$ cat config.mk
export PLATFORM = asap7
export DESIGN_NAME = host_bus_master_flat
export DESIGN_NICKNAME = d
export VERILOG_FILES = /design/src/rtl/host_bus_master_if.sv /design/src/rtl/host_bus_master.sv /design/src/flat_wrapper.sv
export SDC_FILE = /design/constraint.sdc
export NUM_CORES = 1
export LEC_CHECK = 0
export ABC_AREA = 1
export ABC_CLOCK_PERIOD_IN_PS = 262
export BUFFER_PORTS_ARGS = -buffer_cell BUFx2_ASAP7_75t_R
export CAP_MARGIN = 20
export CORE_MARGIN = 1.5
export CORE_UTILIZATION = 44
export CORNER = BC
export CTS_BUF_LIST = BUFx2_ASAP7_75t_R BUFx4_ASAP7_75t_R BUFx8_ASAP7_75t_R
export CTS_CLUSTER_DIAMETER = 10
export DETAILED_ROUTE_END_ITERATION = 7
export PLACE_DENSITY = 0.69
export SLEW_MARGIN = 20
export SYNTH_ARGS = -nofsm -noshare
export SYNTH_HDL_FRONTEND = slang
export SYNTH_SLANG_ARGS = --single-unit
$ cat constraint.sdc
# times in ps, capacitances in fF
create_clock -name Clk_reg -period 262 [get_ports Clk_reg]
set_input_delay 26.2 -clock Clk_reg [delete_from_list [all_inputs] [get_ports Clk_reg]]
set_output_delay 26.2 -clock Clk_reg [all_outputs]
set_load 1 [all_outputs]
$ cat src/rtl/host_bus_master_if.sv
// host_bus_master_if: command/response and device bus signals of host_bus_master.
interface host_bus_master_if #(
   parameter int DW = 16,
   parameter int AW = 7
);
   logic          cmd_valid;
   logic          cmd_ready;
   logic [1:0]    cmd_op;
   logic [AW-1:0] cmd_addr;
   logic [DW-1:0] cmd_data;
   logic [DW-1:0] cmd_mask;
   logic          cmd_last;
   logic          CSB;
   logic          WRB;
   logic [AW:0]   CA;
   logic [DW-1:0] CD_in;
   logic [DW-1:0] CD_out;
   logic          rsp_valid;
   logic [DW-1:0] rsp_data;
   logic          rsp_err;
   logic [7:0]    err_cnt;
   logic          init_end;
   modport master (
      input  cmd_valid, cmd_op, cmd_addr, cmd_data, cmd_mask, cmd_last, CD_out,
      output cmd_ready, CSB, WRB, CA, CD_in, rsp_valid, rsp_data, rsp_err, err_cnt, init_end
   );
   modport slave (
      output cmd_valid, cmd_op, cmd_addr, cmd_data, cmd_mask, cmd_last, CD_out,
      input  cmd_ready, CSB, WRB, CA, CD_in, rsp_valid, rsp_data, rsp_err, err_cnt, init_end
   );
endinterface

$ cat src/rtl/host_bus_master.sv
// host_bus_master: queued write/read/read-compare commands executed as timed CSB/WRB device accesses.
module host_bus_master #(
   parameter int DW         = 16,
   parameter int AW         = 7,
   parameter int DEPTH      = 8,
   parameter int STROBE_CYC = 2,
   parameter int RECOV_CYC  = 2
) (
   input logic Clk_reg,
   input logic Reset,
   host_bus_master_if.master bus
);
   localparam int PW = $clog2(DEPTH);
   localparam int CW = $clog2((STROBE_CYC > RECOV_CYC ? STROBE_CYC : RECOV_CYC) + 1);
   localparam logic [CW-1:0] S_END = CW'(STROBE_CYC - 1);
   localparam logic [CW-1:0] R_END = CW'(RECOV_CYC - 1);
   typedef struct packed {
      logic [1:0]    op;
      logic [AW-1:0] addr;
      logic [DW-1:0] data;
      logic [DW-1:0] mask;
      logic          last;
   } cmd_t;
   typedef enum logic [1:0] {IDLE, ACTIVE, RECOVER} state_t;
   cmd_t          mem [DEPTH];
   cmd_t          head;
   state_t        state;
   logic [PW:0]   wr_ptr, rd_ptr, count;
   logic [CW-1:0] cnt;
   logic [1:0]    cur_op;
   logic [DW-1:0] cur_data, cur_mask;
   logic          cur_last, cur_rd, head_rd, push, pop, empty, full, mis, rec_end;
   assign count         = wr_ptr - rd_ptr;
   assign empty         = count == '0;
   assign full          = count == (PW+1)'(DEPTH);
   assign bus.cmd_ready = !full;
   assign push          = bus.cmd_valid && !full;
   assign rec_end       = state == RECOVER && cnt == R_END;
   assign pop           = !empty && (state == IDLE || rec_end);
   assign head          = mem[rd_ptr[PW-1:0]];
   assign head_rd       = head.op == 2'b01 || head.op == 2'b10;
   assign cur_rd        = cur_op == 2'b01 || cur_op == 2'b10;
   assign mis           = cur_op == 2'b10 && |((bus.CD_out ^ cur_data) & cur_mask);
   always_ff @(posedge Clk_reg)
      if (push) mem[wr_ptr[PW-1:0]] <= {bus.cmd_op, bus.cmd_addr, bus.cmd_data, bus.cmd_mask, bus.cmd_last};
   always_ff @(posedge Clk_reg or negedge Reset)
      if (!Reset) begin
         state         <= IDLE;
         cnt           <= '0;
         wr_ptr        <= '0;
         rd_ptr        <= '0;
         cur_op        <= '0;
         cur_data      <= '0;
         cur_mask      <= '0;
         cur_last      <= 1'b0;
         bus.CSB       <= 1'b1;
         bus.WRB       <= 1'b1;
         bus.CA        <= '0;
         bus.CD_in     <= '0;
         bus.rsp_valid <= 1'b0;
         bus.rsp_data  <= '0;
         bus.rsp_err   <= 1'b0;
         bus.err_cnt   <= '0;
         bus.init_end  <= 1'b0;
      end else begin
         bus.rsp_valid <= 1'b0;
         bus.rsp_err   <= 1'b0;
         if (push) begin
            wr_ptr       <= wr_ptr + 1'b1;
            bus.init_end <= 1'b0;
         end
         if (pop) begin
            rd_ptr    <= rd_ptr + 1'b1;
            state     <= ACTIVE;
            cnt       <= '0;
            cur_op    <= head.op;
            cur_data  <= head.data;
            cur_mask  <= head.mask;
            cur_last  <= head.last;
            bus.CSB   <= 1'b0;
            bus.WRB   <= head_rd;
            bus.CA    <= {head.addr, 1'b0};
            bus.CD_in <= head_rd ? '0 : head.data;
         end else if (state == ACTIVE && cnt == S_END) begin
            state     <= RECOVER;
            cnt       <= '0;
            bus.CSB   <= 1'b1;
            bus.WRB   <= 1'b1;
            bus.CA    <= '0;
            bus.CD_in <= '0;
            if (cur_rd) begin
               bus.rsp_valid <= 1'b1;
               bus.rsp_data  <= bus.CD_out;
               bus.rsp_err   <= mis;
               if (mis && bus.err_cnt != 8'hFF) bus.err_cnt <= bus.err_cnt + 1'b1;
            end
         end else if (rec_end) begin
            state <= IDLE;
            cnt   <= '0;
         end else if (state != IDLE) cnt <= cnt + 1'b1;
         // completion flag set overrides the clear from a same-edge push
         if (rec_end && cur_last) bus.init_end <= 1'b1;
      end
endmodule

$ cat src/flat_wrapper.sv
// flat-port wrapper written by rule: the top's interface ports become plain ports
module host_bus_master_flat 
#(
   parameter int DW         = 16,
   parameter int AW         = 7,
   parameter int DEPTH      = 8,
   parameter int STROBE_CYC = 2,
   parameter int RECOV_CYC  = 2
)
  (Clk_reg, Reset, bus_cmd_valid, bus_cmd_op, bus_cmd_addr, bus_cmd_data, bus_cmd_mask, bus_cmd_last, bus_CD_out, bus_cmd_ready, bus_CSB, bus_WRB, bus_CA, bus_CD_in, bus_rsp_valid, bus_rsp_data, bus_rsp_err, bus_err_cnt, bus_init_end);
  host_bus_master_if #(.DW(DW), .AW(AW)) bus_i ();
  input logic Clk_reg;
  input logic Reset;
  input wire logic [$bits(bus_i.cmd_valid)-1:0] bus_cmd_valid;
  input wire logic [$bits(bus_i.cmd_op)-1:0] bus_cmd_op;
  input wire logic [$bits(bus_i.cmd_addr)-1:0] bus_cmd_addr;
  input wire logic [$bits(bus_i.cmd_data)-1:0] bus_cmd_data;
  input wire logic [$bits(bus_i.cmd_mask)-1:0] bus_cmd_mask;
  input wire logic [$bits(bus_i.cmd_last)-1:0] bus_cmd_last;
  input wire logic [$bits(bus_i.CD_out)-1:0] bus_CD_out;
  output wire logic [$bits(bus_i.cmd_ready)-1:0] bus_cmd_ready;
  output wire logic [$bits(bus_i.CSB)-1:0] bus_CSB;
  output wire logic [$bits(bus_i.WRB)-1:0] bus_WRB;
  output wire logic [$bits(bus_i.CA)-1:0] bus_CA;
  output wire logic [$bits(bus_i.CD_in)-1:0] bus_CD_in;
  output wire logic [$bits(bus_i.rsp_valid)-1:0] bus_rsp_valid;
  output wire logic [$bits(bus_i.rsp_data)-1:0] bus_rsp_data;
  output wire logic [$bits(bus_i.rsp_err)-1:0] bus_rsp_err;
  output wire logic [$bits(bus_i.err_cnt)-1:0] bus_err_cnt;
  output wire logic [$bits(bus_i.init_end)-1:0] bus_init_end;
  assign bus_i.cmd_valid = bus_cmd_valid;
  assign bus_i.cmd_op = bus_cmd_op;
  assign bus_i.cmd_addr = bus_cmd_addr;
  assign bus_i.cmd_data = bus_cmd_data;
  assign bus_i.cmd_mask = bus_cmd_mask;
  assign bus_i.cmd_last = bus_cmd_last;
  assign bus_i.CD_out = bus_CD_out;
  assign bus_cmd_ready = bus_i.cmd_ready;
  assign bus_CSB = bus_i.CSB;
  assign bus_WRB = bus_i.WRB;
  assign bus_CA = bus_i.CA;
  assign bus_CD_in = bus_i.CD_in;
  assign bus_rsp_valid = bus_i.rsp_valid;
  assign bus_rsp_data = bus_i.rsp_data;
  assign bus_rsp_err = bus_i.rsp_err;
  assign bus_err_cnt = bus_i.err_cnt;
  assign bus_init_end = bus_i.init_end;
  host_bus_master #(.DW(DW), .AW(AW), .DEPTH(DEPTH), .STROBE_CYC(STROBE_CYC), .RECOV_CYC(RECOV_CYC)) u_core (.Clk_reg(Clk_reg), .Reset(Reset), .bus(bus_i));
endmodule
### After elaboration in Yosys (flattened, before gate mapping)

Memories as Yosys holds them, arrays and structs flattened.
Index checks and enable logic that the tools add are counted.

| word-level totals | value |
|---|---|
| bits in registers | 100 |
| latch bits | 0 |
| RAM bits | 336 |
| ROM bits | 0 |
| bits of input ports | 61 |
| output and inout port bits | 54 |
| logic and storage cells | 82 |
| memories | 1 |

Memory list:

| name | words | bits a word | rd ports | clocked after memory_dff | wr ports | line | source |
|---|---|---|---|---|---|---|---|
| u_core.mem | 8 | 42 | 1 | 0 | 1 | host_bus_master.sv:25 | `cmd_t mem [DEPTH];` |

| cells by class | value |
|---|---|
| add/sub/neg operators | 5 |
| multiply operators | 0 |
| divide/modulo/power cells | 0 |
| magnitude comparators | 0 |
| equal/unequal tests | 9 |
| shift operators | 0 |
| muxes and demuxes | 25 |
| bitwise gates (word level) | 3 |
| reduce and logical (&&, ||, !) cells | 22 |

Operator list:

| kind | count |
|---|---|
| 2-to-1 mux 16 bit | 3 |
| bitwise AND 16 bit | 1 |
| 2-to-1 mux 8 bit | 2 |
| OR reduction 16 bit | 1 |
| XOR 16 bit | 1 |
| 2-to-1 mux 2 bit | 7 |
| 2-to-1 mux 1 bit | 13 |
| adder 4 x 1 -> 4 bit (second input constant) | 2 |
| adder 8 x 1 -> 8 bit (second input constant) | 1 |
| == test 2 x 1 -> 1 bit (second input constant) | 4 |
| != test 8 bit (second input constant) | 1 |
| logical AND 1 bit | 7 |
| == test 2 bit (second input constant) | 3 |
| nonzero test 2 bit | 3 |
| == test 4 bit (second input constant) | 1 |
| zero test 4 bit | 1 |
| AND reduction 4 bit | 1 |
| nonzero test 4 bit | 1 |
| subtractor 4 bit | 1 |
| logical OR 1 bit | 3 |
| AND reduction 3 bit | 1 |
| nonzero test 3 bit | 1 |
| adder 2 x 1 -> 2 bit (second input constant) | 1 |
| zero test 1 bit | 2 |
| other kinds (2) | 2 |

### Depth between registers and ports, before layout

Gate-level depths: netlist of the first run.

| depth | value |
|---|---|
| word-level depth | 7 |
| mapped depth | 12 |
| mapped depth without buffers | 10 |

### Least setup slack after synthesis of the first run

No wires, ideal clock.

| path | value |
|---|---|
| kind | reg2reg |
| start point | register u_core.rd_ptr[2] |
| end point | memory u_core.mem[1][32] in the netlist's numbering |
| library setup time | 15.3 ps |
| data arrival time | 230.0 ps |
| data required time | 246.7 ps |
| slack | 16.7 ps |
| cell stages (with the launch flop) | 13 |
| path buffers | 3 |
| period minus slack after synthesis | 245.3 ps |
| cell sequence | DFFASRHQNx1 > BUFx4f > INVx4 > NOR2x1 > NOR2x1 > AOI21x1 > NAND2x1 > AOI21x1 > NOR3x2 > BUFx3 > BUFx6f > NAND3x1 > NAND2x1 |

| between the ends | value |
|---|---|
| word-level cells in the longest chain between the ends | 6 |

RTL lines:

| element | line | source |
|---|---|---|
| start, declared | host_bus_master.sv:28 | `logic [PW:0] wr_ptr, rd_ptr, count;` |
| start signal, assigned | host_bus_master.sv:73 | `rd_ptr <= rd_ptr + 1'b1;` |
| subtractor 4 bit | host_bus_master.sv:33 | `assign count = wr_ptr - rd_ptr;` |
| == test 4 bit | host_bus_master.sv:35 | `assign full = count == (PW+1)'(DEPTH);` |
| zero test 1 bit | host_bus_master.sv:37 | `assign push = bus.cmd_valid && !full;` |
| logical AND 1 bit | host_bus_master.sv:37 |  |
| 2-to-1 mux 1 bit | host_bus_master.sv:45 | `if (push) mem[wr_ptr[PW-1:0]] <= {bus.cmd_op, bus.cmd_addr, bus.cmd_data, bus.cmd_mask, bus.cmd_last};` |
| 2-to-1 mux 1 bit (not written as such) | host_bus_master.sv:45 |  |
| end, declared | host_bus_master.sv:25 |  |

No other way between the ends.

### Worst setup path after layout of the first run

| path | value |
|---|---|
| start point | register u_core.rd_ptr[1] |
| end point | register u_core.cur_data[1] |

| between the ends | value |
|---|---|
| word-level cells in the longest chain between the ends | 4 |
| elaborated cells on any way between the ends | 5 |
| classes of those cells | add/sub: 1; reduce/logical: 3; memory: 1 |

RTL lines:

| element | line | source |
|---|---|---|
| subtractor 4 bit | host_bus_master.sv:33 |  |
| zero test 4 bit | host_bus_master.sv:34 | `assign empty = count == '0;` |
| zero test 1 bit | host_bus_master.sv:39 | `assign pop = !empty && (state == IDLE \|\| rec_end);` |
| logical AND 1 bit | host_bus_master.sv:39 |  |
| end signal, assigned | host_bus_master.sv:77 | `cur_data <= head.data;` |
| end, declared | host_bus_master.sv:31 | `logic [DW-1:0] cur_data, cur_mask;` |

Several ways; a longest one is shown, not always the timed one.
A chain may end at the register's enable or synchronous reset.

==> run_results.csv, run 1 <==
group,metric,value,unit
pwr,p_total,16200,uW
drt,wl_per_cell,2.43,um
critical_path,reg2regPathDepth,8,
pwr,ir_worst_vdd,0.0181,V
global_routing,grt_pass1_vias,23600,
drt,drtAntennaViolNets,0,
drt,num_vias,25400,
global_routing,grt_remaining_overflow,0,
yosys,ys_async_sr_fraction,22.8,%
yosys,yosysWarnings,1,
floorplan,die_h,32.0,um
yosys,avgSynthCellArea,0.132,um2
yosys,synth_flop_cell,"DFFHQNx1",
critical_path,cp_max_fo,37,
pwr,leakagePower,0.233,uW
floorplan,start_util,44.2,%
floorplan,num_io_pins,115,
global_routing,grt_max_degree,85,
yosys,synth_top_cells_by_area,"DFFHQNx1 26%, NAND3x1 15%, OAI21x1 13%",
critical_path,slowest_delay,51,ps
timing,timing.final.crit_share,99.7,%
yosys,yosys.area_share.xor_xnor,0.606,%
timing,slew_headroom,58.1,%
timing,clock_skew,6.88,ps
timing,period_needed,261,ps
place,dp_hpwl,5.49,mm
drt,drtIter0Drc,454,
yosys,synth_commonest_cells,"438 x INVx1, 420 x NAND2x1, 403 x OAI21x1, 344 x NAND3x1, 336 x DFFHQNx1",
timing,setup_ws,0.714,ps
timing,hold_viol,0,
floorplan,core,838,um2
pwr,power_density,39100,nW/um2
floorplan,row_count,107,
critical_path,crit_type,"flop to flop",
drt,wl,8.32,mm
layout,insertedDiodeCount,0,
clock_network,clockBufferDepth,3,
critical_path,cp_slowest_cell,"DFFASRHQNx1",
critical_path,critical_path_buf_inv_count,3,
global_routing,grt_pass1_wl,12.8,mm
floorplan,die_x,32.0,um
clock_network,clockRootBuffer,"BUFx8",
drt,vias_per_cell,7.40,
global_routing,grt_usage,9.58,%
drt,first_pass_iters,6,
run_status,outcome,"finished clean",
yosys,synth_seq_cells,435,
layout,fillCellCount,4027,
place,port_buffers,113,
critical_path,reg2reg_slack,0.7,ps
timing,final-setup-viol-count,0,
timing,drv_slew,0,
yosys,netlist.area_leader.share,26.5,%
yosys,synth_area_leader_cell,"DFFHQNx1",
critical_path,cp.arrival,321,ps
layout,drive_gt1_share,24.3,%
critical_path,crit_path_end_kind,"flop",
clock_network,h-tree-depth,2,
yosys,postSynthCellCount,2810,
layout,num-nets-final,3179,
yosys,synthMostInstantiatedCell,"INVx1",
timing,rsz0062_at_grt,"true",
floorplan,dieArea,1020,um2
critical_path,cp-endpoint,"u_core.cur_data[1]",
yosys,synthAdderAreaFrac,0,%
critical_path,worst_ep_required_time,322,ps
clock_network,numCtsBuffers,53,
min_path,hold_class,"primary input to flop",
critical_path,cp.depth,8,
run,cap_violations,0,
critical_path,cp-startpoint,"u_core.rd_ptr[1]",
timing,hold_ws,4.19,ps
yosys,post_synth_num_cell_types,35,
critical_path,crit_chain,"BUFx3 > BUFx4f > NOR2x2 > BUFx3 > AO22x1 > OA21x2 > OAI21x1 > OAI21x1",
timing,worst_pin_slew,134,ps
clock_network,clk_latency,71,ps
critical_path,r2r_start,"u_core.rd_ptr[1]",
timing,max_freq,3830,MHz
clock_network,cts_tree,"built",
yosys,netlist_area,370,um2
place,routabilityCongestion,0.562,
yosys,synthSimpleGateAreaFrac,27.7,%
critical_path,cpLargestDelayFamily,"compound AO/OA/AOI/OAI gates",
place,dpl_worst_slack,2.91,ps
critical_path,worstSetupStartpointType,"flop",
critical_path,r2r_end,"u_core.cur_data[1]",
layout,syn_to_final_growth,11.6,%
clock_network,path_clk_slew,13,ps
clock_network,clkSinkCount,435,
yosys,seq_area_frac_synth,36.6,%
yosys,synth_compound_area_share,24.0,%
yosys,synth_comb_area_leader,"simple AND/OR/NAND/NOR gates",
layout,fin_util,49.3,%
drt,drcViolationCount,0,
[stage by stage]
step           setup TNS [ps]  area, um2  instances
2_1_floorplan               0        375       2908
3_3_place_gp                0        388       3176
3_5_place_dp                0        388       3176
4_1_cts                     0        412       3422
5_1_grt                 -2.11        413       3427
6_report                    0        413       3427
[state kept, by name, indices dropped and copies added, names as in the netlist, 2 cells and up]
register,count
u_core.bus.CA,7
u_core.bus.CD_in,16
u_core.bus.err_cnt,8
u_core.bus.rsp_data,16
u_core.cnt,2
u_core.cur_data,16
u_core.cur_mask,16
u_core.cur_op,2
u_core.mem,336
u_core.rd_ptr,4
u_core.state,2
u_core.wr_ptr,4
[report_power, final]
group	total (uW)	switching [uW]	internal, uW
clock network	2110	951	1160
registers	4870	463	4400
logic	9200	5780	3420
[layer usage]
layer	track usage, %	wire [um]	up-vias
M2	22.9	3150	14200
M6	0	0	0
M1	-	-	9559
M5	1.35	150	0
M4	1.97	871	133
M7	0	0	-
M3	20.1	4150	1464
[final cells by class]
cell class	instances	area (um2)	share of cell area, %
clock buffers	86	12.3	2.97
multi-input cells	1670	194	47.1
well taps	268	7.81	1.89
inverters	445	19.7	4.77
repair buffers	413	38.2	9.23
clock inverters	10	0.977	0.236
flip-flops and latches	435	136	32.8
tie cells	100	4.37	1.06
[worst min path at each step]
stage / start / endpoint / cells after the start / slack, ps
4_1_cts: bus_cmd_mask[5] / u_core.mem[3][6] / 4 / 0.1
6_report: bus_cmd_mask[8] / u_core.mem[7][9] / 5 / 4
2_1_floorplan: Reset / u_core.bus.CSB / 0 / 0.4
3_5_place_dp: Reset / u_core.bus.err_cnt[0] / 1 / 31
3_3_place_gp: Reset / u_core.bus.err_cnt[0] / 1 / 31
5_1_grt: bus_cmd_mask[8] / u_core.mem[7][9] / 5 / 0.9
[cells in the final DEF (no fill, tap or decap), drive strengths merged]
master     netlist  final
AND2            13     13
AND3             6      6
AND5             1      1
AO21            58     58
AO22            38     38
AO221           42     42
AOI21           28     28
AOI211           1      1
AOI22            1      1
BUF            258    499
CKINVDC          0      1
DFFASRHQN       99     99
DFFHQN         336    336
INV            445    454
NAND2          420    420
NAND3          346    346
NOR2            86     86
NOR3             2      2
OA21           185    185
OA22            22     22
OAI21          403    403
OAI22            1      1
OR2              3      3
TIEHI            1     99
TIELO            1      1
XNOR2            4      4
XOR2            10     10
[worst min-delay path, cell delays in order]
cell and delay, ps:
BUFx2 11, BUFx2 13, BUFx2 17, NAND3x1 12, NAND2x1 7
[timing repair]
action / CTS / global route
pin swaps: 3 / 4
gates resized for setup: 0 / 7
endpoints found under the setup margin: 1 / 55
setup buffers: 7 / 4
hold buffers: 143 / 0
cloned: 0 / 1
endpoints found under the hold margin: 450 / 0
[cells by family after synthesis]
kind of cell	Yosys count
buffers and inverters	703
and+or+nand+nor	877
other	2
AOI/OAI and AO/OA	779
xor gates and xnor gates	14
DFF	435
(Power assumes the default switching activity.)
==> run 2, diff against run 1 <==
--- a/config.mk
+++ b/config.mk
@@ -9,6 +9,7 @@
 export ABC_CLOCK_PERIOD_IN_PS = 262
 export BUFFER_PORTS_ARGS = -buffer_cell BUFx2_ASAP7_75t_R
 export CAP_MARGIN = 20
+export CORE_ASPECT_RATIO = 1.4
 export CORE_MARGIN = 1.5
 export CORE_UTILIZATION = 44
 export CORNER = BC
==> run_results.csv, run 2 (same netlist as run 1, synthesis figures left out) <==
group,metric,value,unit
layout,largest_reg_flops,336,
layout,drive_gt1_share,25.0,%
clock_network,cts_tree,"built",
pwr,leakagePower,0.234,uW
layout,insertedDiodeCount,0,
critical_path,reg2regPathDepth,9,
layout,fillCellCount,4050,
timing,final-setup-viol-count,19,
critical_path,crit_type,"flop to flop",
clock_network,clockBufferDepth,3,
place,port_buffers,113,
critical_path,reg2reg_slack,-14,ps
critical_path,cp.arrival,328,ps
pwr,ir_worst_vdd,0.0134,V
global_routing,grt_pass1_vias,24100,
pwr,power_density,39000,nW/um2
layout,layout_common_cells,"436 x INVx1, 419 x NAND2x1, 403 x OAI21x1",
min_path,whs_path_depth,4,
critical_path,crit_path_end_kind,"flop",
global_routing,grt_pass1_wl,13.1,mm
run,cap_violations,0,
run_status,outcome,"finished with violations",
timing,period_needed,276,ps
pwr,p_clk_share,12.9,%
floorplan,num_io_pins,115,
global_routing,grt_max_degree,45,
timing,tns,-194,ps
floorplan,die_x,27.5,um
critical_path,r2r_start,"u_core.rd_ptr[0]",
timing,slew_headroom,57.4,%
global_routing,grt_remaining_overflow,0,
timing,max_freq,3620,MHz
floorplan,row_count,126,
min_path,hold_class,"primary input to flop",
drt,first_pass_iters,4,
critical_path,cp_max_fo,31,
drt,wl,8.54,mm
drt,drtAntennaViolNets,0,
drt,drcViolationCount,0,
floorplan,start_util,44.5,%
pwr,p_sw_share,44.5,%
drt,num_vias,25400,
floorplan,die_h,37.3,um
clock_network,path_clk_slew,13,ps
global_routing,grt_usage,9.89,%
pwr,power_frac_seq,30.0,%
timing,hold_viol,0,
floorplan,dieArea,1030,um2
pwr,p_int,8990,uW
floorplan,core,832,um2
clock_network,numCtsBuffers,48,
place,place_inst,3171,
clock_network,clk_latency,69,ps
drt,drtIter0Drc,465,
min_path,hold_end,"u_core.mem[7][8]",
clock_network,clkSinkCount,435,
critical_path,worst_ep_required_time,314,ps
critical_path,r2r_end,"u_core.bus.CD_in[3]",
clock_network,h-tree-depth,2,
critical_path,worstSetupStartpointType,"flop",
layout,final_common_cell,"INVx1",
place,dp_hpwl,5.81,mm
layout,final_cell_area,415,um2
min_path,hp-start,"bus_cmd_mask[7]",
pwr,power_frac_comb,57.1,%
place,placedInstanceArea,388,um2
layout,syn_to_final_growth,12.0,%
timing,setup_ws,-14.2,ps
place,routabilityCongestion,0.566,
layout,instances_no_fill,3441,
drt,vias_per_cell,7.38,
pwr,switchingPower,7200,uW
timing,clock_skew,5.95,ps
run_status,violations,"setup timing",
clock_network,clockRootBuffer,"BUFx8",
timing,drv_slew,0,
timing,worst_pin_slew,136,ps
timing,timing.final.crit_share,105,%
layout,num-nets-final,3210,
drt,wl_per_cell,2.48,um
timing,rsz0062_at_grt,"true",
-- run 2: cell count changes in the layout (fill, tap and decap cells not counted), sizes merged --
cell     delta
CKINVDC     -1
BUF        +31
-- run 2: area by class of cell --
cell class	instances	area (um2)	share of cell area (%)
tap	252	7.35	1.77
clock buffer	81	12.2	2.93
tie	100	4.37	1.06
inverter	445	19.7	4.76
clock inverter	9	0.554	0.134
sequential	435	136	32.7
timing repair buffer	449	40.4	9.75
multi-input combinational	1670	194	46.9
-- run 2: power groups by stage --
stage                     sequential (uW)  combinational (uW)  clock (uW)
after floorplan                      4870                7640           0
after detailed placement             4960                9000           0
after global routing                 4910                9620        2180
after CTS                            4870                9160        2100
after global placement               4940                8910           0
final                                4860                9250        2080
-- run 2: critical path: stages, from the launching register on --
cell and delay, ps:
DFFASRHQNx1 55, INVx2 16, BUFx10 22, NAND2x1 18, AO21x1 17, AOI21x1 9
NOR2x1 19, XNOR2x2 34, BUFx6f 17, OAI21x1 15
-- run 2: what timing repair did --
item / 4_1_cts / 5_1_grt
hold buffers: 163 / 0
setup buffers: 6 / 11
endpoints found under the setup margin: 13 / 185
endpoints found under the hold margin: 378 / 0
resized for setup: 1 / 7
pin swaps: 1 / 6
-- run 2: layer usage --
metal / share of wire (%) / up-vias / track usage (%) / routed length (um)
M6: 0 / 0 / 0 / 0
M4: 8.9 / 150 / 1.71 / 758
M2: 35 / 14300 / 21.3 / 2960
M7: 0 / - / 0 / 0
M1: - / 9620 / - / -
M3: 54 / 1345 / 22.5 / 4610
M5: 2.5 / 2 / 2.02 / 211
-- run 2: worst max path at each step --
stage | from | to | slack, ps | cells past startpoint
after floorplan | u_core.rd_ptr[2] | u_core.mem[1][32] | 17 | 12
after global placement | u_core.rd_ptr[0] | u_core.bus.CD_in[13] | -4 | 10
after detailed placement | u_core.rd_ptr[0] | u_core.bus.CD_in[13] | -4 | 10
after CTS | u_core.wr_ptr[2] | bus_cmd_ready | -5 | 8
after global routing | u_core.wr_ptr[1] | bus_cmd_ready | -7 | 8
final | u_core.rd_ptr[0] | u_core.bus.CD_in[3] | -14 | 9
-- run 2: stage by stage --
stage / setup WS, ps / utilization [%] / total power, uW / hold WS (ps)
2_1_floorplan: 16.7 / - / 12500 / 0.408
3_3_place_gp: -3.57 / 46.6 / 13900 / 38.2
3_5_place_dp: -3.72 / 46.6 / 14000 / 38.3
4_1_cts: -4.74 / 49.6 / 16100 / 0.0619
5_1_grt: -7.39 / 49.8 / 16700 / 1.56
6_report: -14.2 / 49.8 / 16200 / 5.28
==> run 3, diff against run 2 <==
--- a/config.mk
+++ b/config.mk
@@ -5,18 +5,17 @@
 export SDC_FILE = /design/constraint.sdc
 export NUM_CORES = 1
 export LEC_CHECK = 0
-export ABC_AREA = 1
 export ABC_CLOCK_PERIOD_IN_PS = 262
 export BUFFER_PORTS_ARGS = -buffer_cell BUFx2_ASAP7_75t_R
 export CAP_MARGIN = 20
-export CORE_ASPECT_RATIO = 1.4
+export CORE_ASPECT_RATIO = 0.8
 export CORE_MARGIN = 1.5
 export CORE_UTILIZATION = 44
 export CORNER = BC
 export CTS_BUF_LIST = BUFx2_ASAP7_75t_R BUFx4_ASAP7_75t_R BUFx8_ASAP7_75t_R
 export CTS_CLUSTER_DIAMETER = 10
 export DETAILED_ROUTE_END_ITERATION = 7
-export PLACE_DENSITY = 0.69
+export PLACE_DENSITY = 0.7
 export SLEW_MARGIN = 20
 export SYNTH_ARGS = -nofsm -noshare
 export SYNTH_HDL_FRONTEND = slang
==> run_results.csv, run 3 <==
group,metric,value,unit
critical_path,crit_type,"flop to flop",
drt,num_vias,20200,
critical_path,cp.arrival,314,ps
floorplan,core,637,um2
global_routing,grt_usage,9.25,%
clock_network,clockBufferDepth,3,
run_status,outcome,"finished clean",
drt,drcViolationCount,0,
min_path,hold_class,"primary input to flop",
timing,worst_pin_slew,137,ps
critical_path,r2r_start,"u_core.rd_ptr[1]",
min_path,hp-start,"bus_cmd_mask[9]",
floorplan,row_count,83,
clock_network,clockRootBuffer,"BUFx8",
critical_path,worstSetupStartpointType,"flop",
yosys,netlist_area,285,um2
timing,slew_headroom,57.1,%
floorplan,start_util,44.7,%
layout,num-nets-final,2540,
run,cap_violations,0,
clock_network,clkSinkCount,435,
floorplan,num_io_pins,115,
min_path,whs_path_depth,4,
layout,insertedDiodeCount,0,
clock_network,path_clk_slew,12,ps
critical_path,r2r_end,"u_core.bus.CD_in[14]",
global_routing,grt_pass1_wl,9.79,mm
critical_path,cpLargestDelayFamily,"simple AND/OR/NAND/NOR gates",
pwr,power_density,43600,nW/um2
floorplan,dieArea,809,um2
drt,wl_m2,2.60,mm
global_routing,grt_remaining_overflow,0,
yosys,synthMostInstantiatedCell,"AO21x1",
timing,period_needed,254,ps
place,dp_hpwl,4.12,mm
place,routabilityCongestion,0.555,
yosys,ys_async_sr_fraction,22.8,%
yosys,synth_top_cells_by_area,"DFFHQNx1 34%, AO21x1 13%, DFFASRHQNx1 13%",
floorplan,die_h,25.7,um
critical_path,worst_ep_required_time,322,ps
yosys,avgSynthCellArea,0.133,um2
yosys,synth_flop_cell,"DFFHQNx1",
critical_path,crit_path_end_kind,"flop",
layout,layout_common_cells,"436 x AO21x1, 336 x DFFHQNx1, 289 x BUFx2",
yosys,postSynthCellCount,2144,
drt,vias_per_cell,7.41,
timing,max_freq,3940,MHz
critical_path,reg2regPathDepth,7,
critical_path,cp_max_fo,22,
critical_path,cp.depth,7,
clock_network,clk_latency,68,ps
layout,largest_reg_flops,336,
timing,final-setup-viol-count,0,
drt,wl_per_cell,2.35,um
drt,drtAntennaViolNets,0,
critical_path,cp_slowest_cell,"DFFASRHQNx1",
critical_path,cpMostUsedCell,"AND2x2",
place,port_buffers,113,
drt,wl,6.39,mm
drt,m3WireLength,2.89,mm
clock_network,h-tree-depth,2,
critical_path,crit_chain,"BUFx6f > INVx2 > AND2x2 > OA211x2 > OR4x1 > AND2x2 > AO32x1",
timing,drv_slew,0,
yosys,netlist.area_leader.share,34.4,%
global_routing,grt_pass1_vias,17800,
timing,rsz0062_at_grt,"false",
drt,first_pass_iters,5,
critical_path,reg2reg_slack,8,ps
pwr,leakagePower,0.187,uW
critical_path,critical_path_buf_inv_count,2,
floorplan,die_x,31.4,um
yosys,seq_area_frac_synth,47.6,%
clock_network,numCtsBuffers,48,
drt,route.m4.wl,769,um
global_routing,grt_max_degree,75,
timing,clock_skew,6.16,ps
critical_path,slowest_delay,49,ps
timing,hold_viol,0,
yosys,yosysWarnings,1,
clock_network,cts_tree,"built",
yosys,post_synth_num_cell_types,31,
min_path,hold_end,"u_core.mem[4][10]",
yosys,synth_seq_cells,435,
layout,final_common_cell,"AO21x1",
yosys,synth_commonest_cells,"436 x AO21x1, 336 x DFFHQNx1, 273 x NOR2x1, 209 x INVx1, 144 x OA211x2",
clock_network,cts_resized,0,
timing,tns,0,ps
timing,timing.final.crit_share,96.9,%
place,dpl_worst_slack,21.0,ps
layout,syn_to_final_growth,13.1,%
layout,drive_gt1_share,30.1,%
drt,drtIter0Drc,534,
pwr,ir_worst_vdd,0.0137,V
yosys,synth_area_leader_cell,"DFFHQNx1",
timing,setup_ws,8.17,ps
## run 3: changes by cell type after synthesis, moves of 170 or more
| cell | change |
|---|---|
| AO21x1 | +378 |
| NAND3x1 | -344 |
| NOR2x1 | +187 |
| OAI21x1 | -378 |
| OA21x2 | -170 |
| INVx1 | -229 |
| NAND2x1 | -297 |
## run 3: power by group
| part | total, uW | internal (uW) | switching [uW] |
|---|---|---|---|
| clock network | 2010 | 1110 | 899 |
| registers | 5560 | 4700 | 865 |
| logic | 6450 | 3400 | 3050 |
## run 3: worst register-to-register path: stages (launching register included)
cell,delay [ps]
DFFASRHQNx1,49
BUFx6f,22
INVx2,29
AND2x2,36
OA211x2,40
OR4x1,30
AND2x2,19
AO32x1,22
## run 3: metrics by stage
step | cells | area [um2] | power (uW) | util (%) | hold WS (ps)
4_1_cts | 2723 | 322 | 14000 | 50.6 | 0.929
3_3_place_gp | 2480 | 298 | 11900 | 46.8 | 40.2
5_1_grt | 2724 | 322 | 14500 | 50.6 | 1.07
3_5_place_dp | 2480 | 298 | 12000 | 46.8 | 40.1
2_1_floorplan | 2242 | 289 | 11100 | - | 0.408
6_report | 2724 | 322 | 14000 | 50.6 | 6.00
## run 3: final cells by class
type,count,area [um2]
Clock inverter,8,0.598
Multi-Input combinational cell,1344,127
Clock buffer,79,11.7
Tie cell,100,4.37
Sequential cell,435,136
Timing Repair Buffer,340,27.5
Tap cell,208,6.07
Fill cell,3129,315
Inverter,210,9.23
## run 3: per-layer routing
layer | vias up | share of wire (%) | global-route usage [%]
M2 | 11100 | 41 | 24.0
M7 | - | 0 | 0
M1 | 7676 | - | -
M6 | 0 | 0 | 0
M3 | 1305 | 45 | 17.5
M4 | 144 | 12 | 2.27
M5 | 0 | 2.0 | 1.52
## run 3: worst max path at each step
stage / startpoint / end
finish: u_core.rd_ptr[1] / u_core.bus.CD_in[14]
global route: u_core.rd_ptr[1] / u_core.bus.CD_in[13]
CTS: u_core.wr_ptr[3] / bus_cmd_ready
detailed placement: u_core.wr_ptr[2] / u_core.mem[4][16]
global placement: u_core.rd_ptr[1] / u_core.bus.CD_in[1]
floorplan: u_core.wr_ptr[0] / u_core.mem[0][34]
## run 3: cell families (layout without fill, tap and decap cells)
kind of cell / Yosys count / after routing / synth area share, %
xor gates and xnor gates: 32 / 32 / 1.81
DFF: 435 / 435 / 47.6
buffers and inverters: 363 / 637 / 7.74
other: 2 / 100 / 0.0307
AOI/OAI and AO/OA: 659 / 659 / 22.5
and+or+nand+nor: 653 / 653 / 20.3
## run 3: what timing repair did
action | in CTS | in global routing
endpoints found under the setup margin | 0 | 1
setup buffers | 0 | 1
endpoints found under the hold margin | 384 | 0
hold buffers | 156 | 0
